**config.mk**
```make
export PLATFORM = ihp-sg13g2
export DESIGN_NAME = exe_dispatch
export DESIGN_NICKNAME = d
export VERILOG_FILES = /design/src/rtl/exe_pkg.sv /design/src/rtl/dispatch_slot.sv /design/src/rtl/exe_dispatch.sv
export SDC_FILE = /design/constraint.sdc
export NUM_CORES = 1
export LEC_CHECK = 0
export BUFFER_PORTS_ARGS = -buffer_cell sg13g2_buf_4
export CAP_MARGIN = 0
export CORE_UTILIZATION = 30
export DETAILED_ROUTE_END_ITERATION = 8
export PLACE_DENSITY_LB_ADDON = 0.25
export SETUP_SLACK_MARGIN = 0.02
export SYNTH_ARGS = -nofsm -noshare
export SYNTH_HDL_FRONTEND = slang
export SYNTH_SLANG_ARGS = --single-unit
export TNS_END_PERCENT = 5
```
**constraint.sdc**
```tcl
create_clock -name clk -period 1.2 [get_ports clk]
set_clock_uncertainty 0.2 [all_clocks]
set_input_delay 0.18 -clock clk [delete_from_list [all_inputs] [get_ports clk]]
set_output_delay 0.18 -clock clk [all_outputs]
set_load 0.02 [all_outputs]
```
**src/rtl/exe_pkg.sv**
```systemverilog
// -----------------------------------------------------------------------------
// exe_pkg
// Shared types and constants for the execute-dispatch block.
//   UNIT_*    : unit index of each execution unit in the per-unit vectors
//   reg_t     : architectural register number (16 registers, r0 hard-wired)
//   slot_t    : contents of one dispatch slot (destination, operands, func)
//   reg_mask  : one-hot of a register number, empty for r0
// -----------------------------------------------------------------------------
package exe_pkg;

    localparam int UNIT_ALU = 3;
    localparam int UNIT_LD  = 2;
    localparam int UNIT_MUL = 1;
    localparam int UNIT_DIV = 0;

    localparam int NUM_REGS = 16;

    typedef logic [3:0]  reg_t;
    typedef logic [3:0]  func_t;
    typedef logic [31:0] word_t;

    typedef struct packed {
        reg_t  rd;
        word_t op_a;
        word_t op_b;
        func_t func;
    } slot_t;

    // r0 is never tracked, so its mask is empty.
    function automatic logic [NUM_REGS-1:0] reg_mask(input reg_t r);
        reg_mask = '0;
        if (r != '0) begin
            reg_mask[r] = 1'b1;
        end
    endfunction

endpackage

```
**src/rtl/dispatch_slot.sv**
```systemverilog
// -----------------------------------------------------------------------------
// dispatch_slot
// One-entry holding register between the dispatcher and one execution unit.
// The slot is refilled in the same cycle it drains, so a back-to-back stream
// into one unit sees no bubble.
//   clk, rst_n   : clock, asynchronous active-low reset
//   load         : write load_data into the slot this cycle
//   load_data    : instruction to store
//   out_ready    : unit consumes the slot contents this cycle
//   out_valid    : slot holds an instruction
//   out_data     : slot contents (all zero while empty)
// -----------------------------------------------------------------------------
module dispatch_slot
    import exe_pkg::*;
(
    input  logic  clk,
    input  logic  rst_n,
    input  logic  load,
    input  slot_t load_data,
    input  logic  out_ready,
    output logic  out_valid,
    output slot_t out_data
);

    logic  valid_q, valid_d;
    slot_t data_q,  data_d;

    always_comb begin
        // NOTE: hold-by-default assignments first keep this block latch-free.
        valid_d = valid_q;
        data_d  = data_q;
        if (load) begin
            // Covers both an empty slot and a drain-plus-refill in one cycle.
            valid_d = 1'b1;
            data_d  = load_data;
        end else if (valid_q && out_ready) begin
            valid_d = 1'b0;
            data_d  = '0;
        end
    end

    always_ff @(posedge clk or negedge rst_n) begin
        if (!rst_n) begin
            // NOTE: the payload is reset along with valid because an empty slot must read as zero.
            valid_q <= 1'b0;
            data_q  <= '0;
        end else begin
            // NOTE: non-blocking updates so every flop samples pre-edge values.
            valid_q <= valid_d;
            data_q  <= data_d;
        end
    end

    assign out_valid = valid_q;
    assign out_data  = data_q;

endmodule

```
**src/rtl/exe_dispatch.sv**
```systemverilog
// -----------------------------------------------------------------------------
// exe_dispatch
// Routes one decoded instruction per cycle into a one-entry slot per execution
// unit and, optionally, stalls on register hazards using a busy-register
// scoreboard.
//
// Optional feature macro: EXE_DISPATCH_SCOREBOARD_EN
//   defined   -> RAW/WAW stall on busy registers, busy bits set on issue and
//                cleared on write-back
//   undefined -> no hazard stall, busy_regs tied to 0, wb_valid/wb_Rd unused
//
// Ports
//   clk, rst_n                 : clock, asynchronous active-low reset
//   in_valid / in_ready        : instruction handshake (in_ready is 0 in reset)
//   in_unit                    : target unit (3 ALU, 2 LD, 1 MUL, 0 DIV)
//   in_Rd, in_Rs1, in_Rs2      : destination / source register numbers
//   in_opA, in_opB, in_func    : operands and unit sub-operation
//   unit_valid / unit_ready    : per-unit slot handshake
//   unit_Rd, unit_opA,
//   unit_opB, unit_func        : packed slot contents, unit k at [k*w +: w]
//   wb_valid, wb_Rd            : write-back completion, retires a busy register
//   busy_regs                  : scoreboard, bit r set while r is pending
// -----------------------------------------------------------------------------
module exe_dispatch
    import exe_pkg::*;
#(
    parameter int NUM_UNITS = 4
)
(
    input  logic                    clk,
    input  logic                    rst_n,
    input  logic                    in_valid,
    output logic                    in_ready,
    input  logic [1:0]              in_unit,
    input  logic [3:0]              in_Rd,
    input  logic [3:0]              in_Rs1,
    input  logic [3:0]              in_Rs2,
    input  logic [31:0]             in_opA,
    input  logic [31:0]             in_opB,
    input  logic [3:0]              in_func,
    output logic [NUM_UNITS-1:0]    unit_valid,
    input  logic [NUM_UNITS-1:0]    unit_ready,
    output logic [NUM_UNITS*4-1:0]  unit_Rd,
    output logic [NUM_UNITS*32-1:0] unit_opA,
    output logic [NUM_UNITS*32-1:0] unit_opB,
    output logic [NUM_UNITS*4-1:0]  unit_func,
    input  logic                    wb_valid,
    input  logic [3:0]              wb_Rd,
    output logic [15:0]             busy_regs
);

    slot_t                in_slot;
    slot_t                slot_data [NUM_UNITS];
    logic [NUM_UNITS-1:0] slot_load;
    logic                 target_free;
    logic                 hazard;
    logic                 accept;

    assign in_slot = '{rd: in_Rd, op_a: in_opA, op_b: in_opB, func: in_func};

    // The target slot can take a new instruction if it is empty or drains now.
    assign target_free = ~unit_valid[in_unit] | unit_ready[in_unit];

    // Gating with rst_n keeps in_ready low for the whole reset window.
    assign in_ready = rst_n & target_free & ~hazard;
    assign accept   = in_valid & in_ready;

    for (genvar k = 0; k < NUM_UNITS; k++) begin : g_slot
        assign slot_load[k] = accept && (in_unit == 2'(k));

        dispatch_slot u_slot (
            .clk       (clk),
            .rst_n     (rst_n),
            .load      (slot_load[k]),
            .load_data (in_slot),
            .out_ready (unit_ready[k]),
            .out_valid (unit_valid[k]),
            .out_data  (slot_data[k])
        );

        assign unit_Rd  [k*4  +: 4]  = slot_data[k].rd;
        assign unit_opA [k*32 +: 32] = slot_data[k].op_a;
        assign unit_opB [k*32 +: 32] = slot_data[k].op_b;
        assign unit_func[k*4  +: 4]  = slot_data[k].func;
    end

`ifdef EXE_DISPATCH_SCOREBOARD_EN
    logic [NUM_REGS-1:0] busy_q, busy_d;

    always_comb begin
        busy_d = busy_q;
        if (wb_valid) begin
            busy_d = busy_d & ~reg_mask(wb_Rd);
        end
        // Applied after the clear so a same-cycle issue to the retiring
        // register leaves it busy for the new producer.
        if (accept) begin
            busy_d = busy_d | reg_mask(in_Rd);
        end
    end

    always_ff @(posedge clk or negedge rst_n) begin
        if (!rst_n) begin
            busy_q <= '0;
        end else begin
            busy_q <= busy_d;
        end
    end

    // Destination is checked too (WAW). Write-back in the same cycle does not
    // release the stall; the instruction goes one cycle later.
    assign hazard    = busy_q[in_Rs1] | busy_q[in_Rs2] | busy_q[in_Rd];
    assign busy_regs = busy_q;
`else
    logic unused_wb;

    assign hazard    = 1'b0;
    assign busy_regs = '0;
    assign unused_wb = ^{wb_valid, wb_Rd};
`endif

endmodule

```
# --- Yosys cells after proc, flatten, opt, wreduce, memory -nomap -nowiden ---
# Index checks and enable logic that the tools add are counted.
totals:
  in_bits: 94
  n_memories: 0
  word_cells: 61
  reg_bits: 292
  mem_bits_rw: 0
  latchBits: 0
  rom_bits: 0
  output_inout_bits: 309
classes:
  mul: 0
  shift: 0
  n_bitwise: 4
  div_mod_pow: 0
  magnitude_cmp: 1
  eq_ne: 3
  n_mux: 20
  add_sub_neg: 0
  n_reduce_logical: 13
op_table:
  columns: ["op", "count"]
  rows:
  - ["$mux 72", 8]
  - ["$mux 1", 10]
  - ["$logic_and 1x1->1", 8]
  - ["$reduce_bool 2->1", 4]
  - ["$bmux 1 s2", 2]
  - ["$eq 2x2->1 const B", 2]
  - ["$lt 2x3->1 const B", 1]
  - ["$and 1x1->1", 2]
  - ["$eq 2x1->1 const B", 1]
  - ["$logic_not 2->1", 1]
  - ["$not 1->1", 1]
  - ["$or 1x1->1", 1]

# --- Logic depth before layout (Yosys ltp) ---
# Gate-level depths: netlist of run 1.
logic_depth:
  depth_word: 8
  ltp_mapped: 6
  depth_no_buf: 3

# --- Hierarchy ---
# From an unflattened synthesis of run 1, not the netlist that was laid out.
hier_totals:
  cells_unflattened: 1300
  hier_area_um2: 23919.2
modules_own_cells:
  columns: ["mod", "cells_per_inst", "instances", "area_each_um2"]
  rows:
  - ["dispatch_slot", 316, 4, 5905.9]
  - ["exe_dispatch", 36, 1, 295.7]

# --- Worst setup path after synthesis of run 1 ---
# No wires, ideal clock.
synth_timing:
  path_kind: "input to register"
  from: "in in_valid"
  to: "reg g_slot[3].u_slot.data_q (netlist bit g_slot[3].u_slot.out_data[0])"
  path_buffers: 3
  setup_slack_ps: 26
  arrival_time_ps: 857
  setup_time_ps: 118
  cell_stages: 6
  path_cell_list: "and2_2 buf_8 nand4_1 buf_8 buf_16 mux2_1"
synth_between:
  elab_chain_len: 3
synth_lines:
  columns: ["item", "line", "text"]
  rows:
  - ["start: declaration", "exe_dispatch.sv:32", "input logic in_valid,"]
  - ["$and 1x1->1 (*)", "exe_dispatch.sv:66", "assign accept = in_valid & in_ready;"]
  - ["$logic_and 1x1->1 (*)", "exe_dispatch.sv:69", "assign slot_load[k] = accept && (in_unit == 2'(k));"]
  - ["$mux 72 / $reduce_bool 2->1 (equally long branches)", null, null]
  - ["end signal: assignment", "dispatch_slot.sv:50", "data_q <= data_d;"]
  - ["end: declaration", "dispatch_slot.sv:26", "slot_t data_q, data_d;"]
# Every way passes the cells marked *; elsewhere a longest branch is shown, timed or not.
# A chain may end at the register's enable or synchronous reset.

# --- Final worst setup path of run 1 ---
layout_timing:
  from: "reg g_slot[1].u_slot.valid_q"
  to: "out in_ready"
layout_between:
  elab_chain_len: 5
layout_lines:
  columns: ["item", "line", "text"]
  rows:
  - ["start: declaration", "dispatch_slot.sv:25", "logic valid_q, valid_d;"]
  - ["start signal: assignment", "dispatch_slot.sv:49", "valid_q <= valid_d;"]
  - ["$bmux 1 s2", "exe_dispatch.sv:62", "assign target_free = ~unit_valid[in_unit] | unit_ready[in_unit];"]
  - ["$mux 1 (implied by the code)", "exe_dispatch.sv:62", null]
  - ["$not 1->1", "exe_dispatch.sv:62", null]
  - ["$or 1x1->1", "exe_dispatch.sv:62", null]
  - ["$and 1x1->1", "exe_dispatch.sv:65", "assign in_ready = rst_n & target_free & ~hazard;"]
  - ["end: declaration", "exe_dispatch.sv:33", "output logic in_ready,"]
# No other way between the ends. The select of a mux whose other input is x is not followed.

==> flow_metrics.env, run 1 <==
export IMPL_drtIter0Drc=389
export IMPL_synth_main_ff_cell="dfrbpq_1"
export IMPL_rr_endpoint="g_slot[1].u_slot.out_data[4]"
export IMPL_syn_avg_cell_area_um2=24.3
export IMPL_rows=74
export IMPL_syn_area_mm2=0.0238
export IMPL_cts_root_buf="buf_16"
export IMPL_fin_crit_ns=1.46
export IMPL_path_clk_slew_ns=0.03
export IMPL_core_mm2=0.0787
export IMPL_vias_per_cell=5.61
export IMPL_rsz0062_at_grt="true"
export IMPL_violations="negative setup slack"
export IMPL_tightest_slew_ns=0.250
export IMPL_ys_seq_area_share_pct=60.1
export IMPL_powerDensity_mw_per_mm2=910
export IMPL_drv_fanout=0
export IMPL_clockBufferDepth=3
export IMPL_tap_cells=0
export IMPL_diodes=0
export IMPL_hold_path_class="in2reg"
export IMPL_yosysWarnings=1
export IMPL_cp_start_kind="flip-flop"
export IMPL_switchingPower_mw=6.36
export IMPL_dr_pass1_iters=4
export IMPL_setup_viol=15
export IMPL_grt_overflow=0
export IMPL_period_share_pct=122
export IMPL_grt_start_max_net_pins=9
export IMPL_wire_per_inst_um=38.0
export IMPL_min_to="g_slot[3].u_slot.out_valid"
export IMPL_cts_made_buffers=46
export IMPL_intPower_mw=25.0
export IMPL_regArea_mm2=0.0143
export IMPL_ff2ff_setup_slack_ns=-0.05
export IMPL_wl_um=60900
export IMPL_synth_area_top_cells="dfrbpq_1, mux2_1, and2_1, buf_16, buf_1"
export IMPL_vias=8997
export IMPL_die_w_um=317
export IMPL_r2r_start="g_slot[1].u_slot.out_valid"
export IMPL_ys_types=21
export IMPL_setup_slack_ns=-0.259
export IMPL_cap_violations=0
export IMPL_final_nets=1696
export IMPL_p_sw_share_pct=20.3
export IMPL_place_hpwl_um=47800
export IMPL_layout_drive_gt1_share_pct=34.8
export IMPL_endpoint_kind="output pin"
export IMPL_synth_most_common_cell="dfrbpq_1"
export IMPL_fmax_ghz=0.685
export IMPL_gp_congestion=0.557
export IMPL_ir_drop_v=0.0167
export IMPL_clk_latency_ns=0.27
export IMPL_p_seq_share_pct=52.1
export IMPL_combPwrFrac_pct=19.4
export IMPL_p_clk_share_pct=28.5
export IMPL_ys_seq_elements=292
export IMPL_p_leak_nw=3130
export IMPL_required_ns=0.82
export IMPL_cp_max_fo=2
export IMPL_hold_start="in_unit[1]"
export IMPL_multi_input_area_mm2=0.00808
export IMPL_die_h_um=317
export IMPL_antenna_found_initial=0
export IMPL_worst_setup_path_type="reg2out"
export IMPL_io_buffers=373
export IMPL_cp_arrival_ns=1.08
export IMPL_drc=0
export IMPL_maxSlewHeadroom_pct=90.0
export IMPL_status="finished with violations"
export IMPL_die_area_mm2=0.100
export IMPL_fin_util_pct=43.8
export IMPL_grt_pass1_vias=10300
export IMPL_yosys_area_top_type="dfrbpq_1"
export IMPL_ant_nets=0
export IMPL_finalHoldViolCount=0
export IMPL_h_tree_depth=3
export IMPL_final_area_mm2=0.0345
export IMPL_initial_core_util_pct=30.2
export IMPL_tritoncts="done"
export IMPL_synthToLayoutAreaGrowth_pct=45.0
export IMPL_grt_pass1_wl_um=86700
export IMPL_cts_sinks=292
export IMPL_grt_total_usage_pct=7.79
export IMPL_dpl_cell_area_mm2=0.0302
export IMPL_synth_common_cells="dfrbpq_1, and2_1, mux2_1, buf_1, buf_16"
export IMPL_ff2ff_path_depth=7
export IMPL_dpl_worst_slack_ns=-0.285
export IMPL_final_max_slew_violation_count=0
export IMPL_io_pins=403
export IMPL_fillerInstances=4456
export IMPL_min_path_cells=4
export IMPL_synth_top_area_share_pct=60.1
export IMPL_synthCells=980
through the flow:
| step | hold WS, ns | TNS, ns | instances | power, mW |
|---|---|---|---|---|
| 2_1_floorplan | 0.0770 | 0 | 995 | 19.0 |
| 3_3_place_gp | 0.103 | -76.89 | 1470 | 22.3 |
| 3_5_place_dp | 0.103 | -71.25 | 1470 | 22.4 |
| 4_1_cts | -0.0107 | -1.35 | 1602 | 31.6 |
| 5_1_grt | 0.0198 | -8.41 | 1604 | 32.4 |
| 6_report | 0.0404 | -0.747 | 1604 | 31.4 |
state kept, by name, summed over array words and instances, names as in the netlist:
| register | flops |
|---|---|
| g_slot.u_slot.out_data | 288 |
| g_slot.u_slot.out_valid | 4 |
worst max-delay path: stages (launching register included):
cell and delay (ns):
dfrbpq_2 0.18, nand2b_2 0.04, buf_8 0.07, o21ai_1 0.08, a221oi_1 0.25, buf_4 0.19
area by class of cell:
cell class,instances,share of cell area [%]
Multi-Input combinational cell,600,23.4
Clock buffer,49,6.44
Inverter,1,0.0158
Sequential cell,292,41.5
Clock inverter,1,0.0316
Tie cell,16,0.337
Timing Repair Buffer,645,28.3
worst max-delay path by stage:
stage,startpoint,end,slack [ns],cells past startpoint
6_report,g_slot[1].u_slot.out_valid,in_ready,-0.26,5
5_1_grt,g_slot[3].u_slot.out_valid,in_ready,-0.37,5
4_1_cts,g_slot[1].u_slot.out_valid,in_ready,-0.33,5
3_5_place_dp,rst_n,g_slot[0].u_slot.out_data[55],-0.29,6
3_3_place_gp,rst_n,g_slot[0].u_slot.out_data[56],-0.28,6
2_1_floorplan,in_valid,g_slot[3].u_slot.out_data[0],0.03,6
power groups by stage:
stage	Clock, mW	Sequential (mW)	Combinational [mW]
3_5_place_dp	0	16.4	5.92
5_1_grt	9.42	16.5	6.48
2_1_floorplan	0	17.1	1.88
6_report	8.95	16.4	6.08
4_1_cts	9.05	16.4	6.12
3_3_place_gp	0	16.5	5.87
cell families after synthesis:
logic type,after synthesis,share of synthesized area (%)
buf+inv,87,5.91
other cells,1,0.0305
mux,288,22.0
compound gates,3,0.137
flops,292,60.1
simple gates,309,11.8
per-layer routing:
layer	vias up	track usage (%)	wire length, um
Metal5	-	0	0
Metal4	0	0.0384	399
Metal1	4727	-	-
Metal3	45	13.7	29600
Metal2	4225	17.7	30900
cell usage in the layout (no fill, tap or decap), types with 2 or more instances in the layout:
cell / n
nand2_1: 5
nand4_1: 2
buf_4: 405
buf_8: 51
buf_2: 30
nand2b_2: 2
dlygate4sd3_1: 75
buf_1: 69
o21ai_1: 2
dfrbpq_1: 291
buf_16: 64
nand2b_1: 3
mux2_1: 288
tielo: 16
nand2_2: 3
and2_1: 288
nand3b_1: 2
repair_timing:
item,in CTS,in global routing
gates resized for setup,29,54
setup buffers,7,2
pin swaps,3,2
hold buffers,75,0
setup endpoints to repair,139,268
endpoints found under the hold margin,291,0
(Power assumes the default switching activity.)
==> inputs of run 2 (changes only) <==
--- a/config.mk
+++ b/config.mk
@@ -7,6 +7,7 @@
 export LEC_CHECK = 0
 export BUFFER_PORTS_ARGS = -buffer_cell sg13g2_buf_4
 export CAP_MARGIN = 0
+export CORE_ASPECT_RATIO = 0.7
 export CORE_UTILIZATION = 30
 export DETAILED_ROUTE_END_ITERATION = 8
 export PLACE_DENSITY_LB_ADDON = 0.25
==> constraint.sdc (replaced) <==
create_clock -name clk -period 1.86 [get_ports clk]
set_clock_uncertainty 0.2 [all_clocks]
set_input_delay 0.279 -clock clk [delete_from_list [all_inputs] [get_ports clk]]
set_output_delay 0.279 -clock clk [all_outputs]
set_load 0.02 [all_outputs]
==> run 2 against run 1 <==
The run now ends clean. Sequential power is 36% lower. Routed wire length fell by 2.9%. Count of clock-buffer cells in the layout unchanged. Register-to-register slack gained 0.44 ns. Clock power decreased by 36%. Utilization shrank 1.7 points. Non-clock buffer count shrank 34. Die area grew 0.31%. First-iteration DRC count down 23%. Design area shrank 5.4%. Via count is 1.0% lower. Combinational power down 37%.
==> flow_metrics.env, run 2 (synthesis gave the netlist of run 1 again) <==
export IMPL_path_clk_slew_ns=0.02
export IMPL_p_leak_nw=3110
export IMPL_drv_fanout=0
export IMPL_initial_core_util_pct=30.7
export IMPL_core_mm2=0.0775
export IMPL_dpl_worst_slack_ns=0.0810
export IMPL_cts_made_buffers=46
export IMPL_cp_start_kind="primary input"
export IMPL_setup_slack_ns=0.181
export IMPL_clk_latency_ns=0.27
export IMPL_io_pins=403
export IMPL_wire_per_inst_um=37.7
export IMPL_intPower_mw=16.0
export IMPL_maxSlewHeadroom_pct=87.6
export IMPL_grt_pass1_wl_um=86000
export IMPL_required_ns=1.38
export IMPL_crit_path_frequent_cell="buf_4"
export IMPL_vias_per_cell=5.67
export IMPL_final_cell_mix="buf_4, dfrbpq_1, and2_1, mux2_1, buf_1"
export IMPL_tritoncts="done"
export IMPL_synthToLayoutAreaGrowth_pct=37.3
export IMPL_vias=8906
export IMPL_rsz0062_at_grt="false"
export IMPL_drc=0
export IMPL_hold_start="unit_ready[3]"
export IMPL_period_share_pct=90.3
export IMPL_layout_drive_gt1_share_pct=28.9
export IMPL_status="finished clean"
export IMPL_wl_um=59200
export IMPL_cp_max_fo=3
export IMPL_cts_sinks=292
export IMPL_grt_pass1_vias=10100
export IMPL_h_tree_depth=3
export IMPL_fin_crit_ns=1.68
export IMPL_switchingPower_mw=4.05
export IMPL_clockBufferDepth=3
export IMPL_tap_cells=0
export IMPL_hold_path_class="in2reg"
export IMPL_p_clk_share_pct=28.7
export IMPL_p_seq_share_pct=52.2
export IMPL_grt_start_max_net_pins=9
export IMPL_r2r_start="g_slot[1].u_slot.out_valid"
export IMPL_grt_overflow=0
export IMPL_worst_setup_path_type="in2out"
export IMPL_tightest_slew_ns=0.311
export IMPL_min_path_cells=3
export IMPL_fmax_ghz=0.596
export IMPL_combPwrFrac_pct=19.0
export IMPL_ant_nets=0
export IMPL_final_nets=1662
export IMPL_die_w_um=372
export IMPL_finalHoldViolCount=0
export IMPL_critPathSlowestCell="dlygate4sd3_1"
export IMPL_io_buffers=373
export IMPL_rows=61
export IMPL_drtIter0Drc=298
export IMPL_layout_commonest_cell="buf_4"
export IMPL_endpoint_kind="output pin"
export IMPL_p_sw_share_pct=20.1
export IMPL_gp_congestion=0.524
export IMPL_cap_violations=0
export IMPL_setup_viol=0
export IMPL_largest_register_ffs=288
export IMPL_dr_pass1_iters=4
export IMPL_ff2ff_path_depth=6
export IMPL_crit_chain="dlygate4sd3_1 -> buf_4 -> nor2b_1 -> a221oi_1 -> buf_4"
export IMPL_cts_resized=0
export IMPL_ir_drop_v=0.00885
export IMPL_cts_root_buf="buf_16"
export IMPL_powerDensity_mw_per_mm2=615
export IMPL_die_h_um=271
export IMPL_whs_ns=0.0452
export IMPL_final_max_slew_violation_count=0
export IMPL_place_hpwl_um=47100
export IMPL_final_setup_tns_ns=0
export IMPL_fillerInstances=4503
export IMPL_diodes=0
export IMPL_cp_arrival_ns=1.20
export IMPL_min_to="g_slot[3].u_slot.out_valid"
export IMPL_rr_endpoint="g_slot[1].u_slot.out_data[39]"
export IMPL_grt_total_usage_pct=7.58
export IMPL_ff2ff_setup_slack_ns=0.39
export IMPL_critical_path_max_stage_delay_ns=0.37
export IMPL_antenna_found_initial=0
export IMPL_die_area_mm2=0.101
-- run 2: changes by cell type in the layout (fill, tap and decap cells not counted), moves of 2 or more --
| cell | change |
|---|---|
| buf_2 | -12 |
| buf_8 | -49 |
| buf_16 | -15 |
| nand2_1 | +3 |
| nand2_2 | -3 |
| buf_4 | -25 |
| buf_1 | +69 |
| dlygate4sd3_1 | -2 |
-- run 2: stage by stage --
stage	instances	area (um^2)	util, %	power (mW)
after detailed placement	1447	29200	37.7	14.4
final	1570	32600	42.1	20.1
after CTS	1570	32600	42.1	20.3
after floorplan	995	23900	-	12.3
after global routing	1570	32600	42.1	20.8
after global placement	1447	29200	37.7	14.3
-- run 2: power groups by stage --
stage,Sequential (mW),Clock (mW),Combinational (mW)
finish,10.5,5.77,3.82
global route,10.6,6.10,4.09
CTS,10.5,5.85,3.90
detailed placement,10.6,0,3.79
global placement,10.6,0,3.76
floorplan,11.1,0,1.21
-- run 2: worst max path at each step --
| stage | from | depth (start not counted) | slack (ns) | endpoint |
|---|---|---|---|---|
| after global routing | unit_ready[0] | 7 | 0.11 | g_slot[0].u_slot.out_data[51] |
| after CTS | unit_ready[0] | 5 | 0.19 | in_ready |
| after detailed placement | rst_n | 7 | 0.08 | g_slot[1].u_slot.out_data[47] |
| after global placement | rst_n | 6 | 0.08 | g_slot[2].u_slot.out_data[51] |
| after floorplan | in_valid | 6 | 0.59 | g_slot[3].u_slot.out_data[0] |
| final | unit_ready[0] | 5 | 0.18 | in_ready |
-- run 2: cell type report --
cell class | instances | area (um^2) | share of cell area [%]
timing repair buffer | 611 | 7920 | 24.3
inverter | 1 | 5.44 | 0.0167
clock inverter | 1 | 10.9 | 0.0333
clock buffer | 49 | 2220 | 6.81
tie | 16 | 116 | 0.356
multi-input combinational | 600 | 8070 | 24.7
sequential | 292 | 14300 | 43.8
-- run 2: what timing repair did --
item | 4_1_cts | 5_1_grt
endpoints found under the hold margin | 287 | 0
hold buffers | 73 | 0
setup endpoints to repair | 0 | 0
setup buffers | 0 | 0
-- run 2: layer usage --
metal | share of wire, % | GRT usage (%) | wire (um)
Metal2 | 57 | 19.0 | 33500
Metal3 | 43 | 12.0 | 25500
Metal4 | 0.32 | 0.00421 | 190
Metal5 | 0 | 0 | 0
-- run 2: critical path: cells and delay by family --
family | cells | cell delay [ns]
buffers and inverters | 3 | 0.66
and+or+nand+nor | 1 | 0.03
AOI/OAI and AO/OA | 1 | 0.23
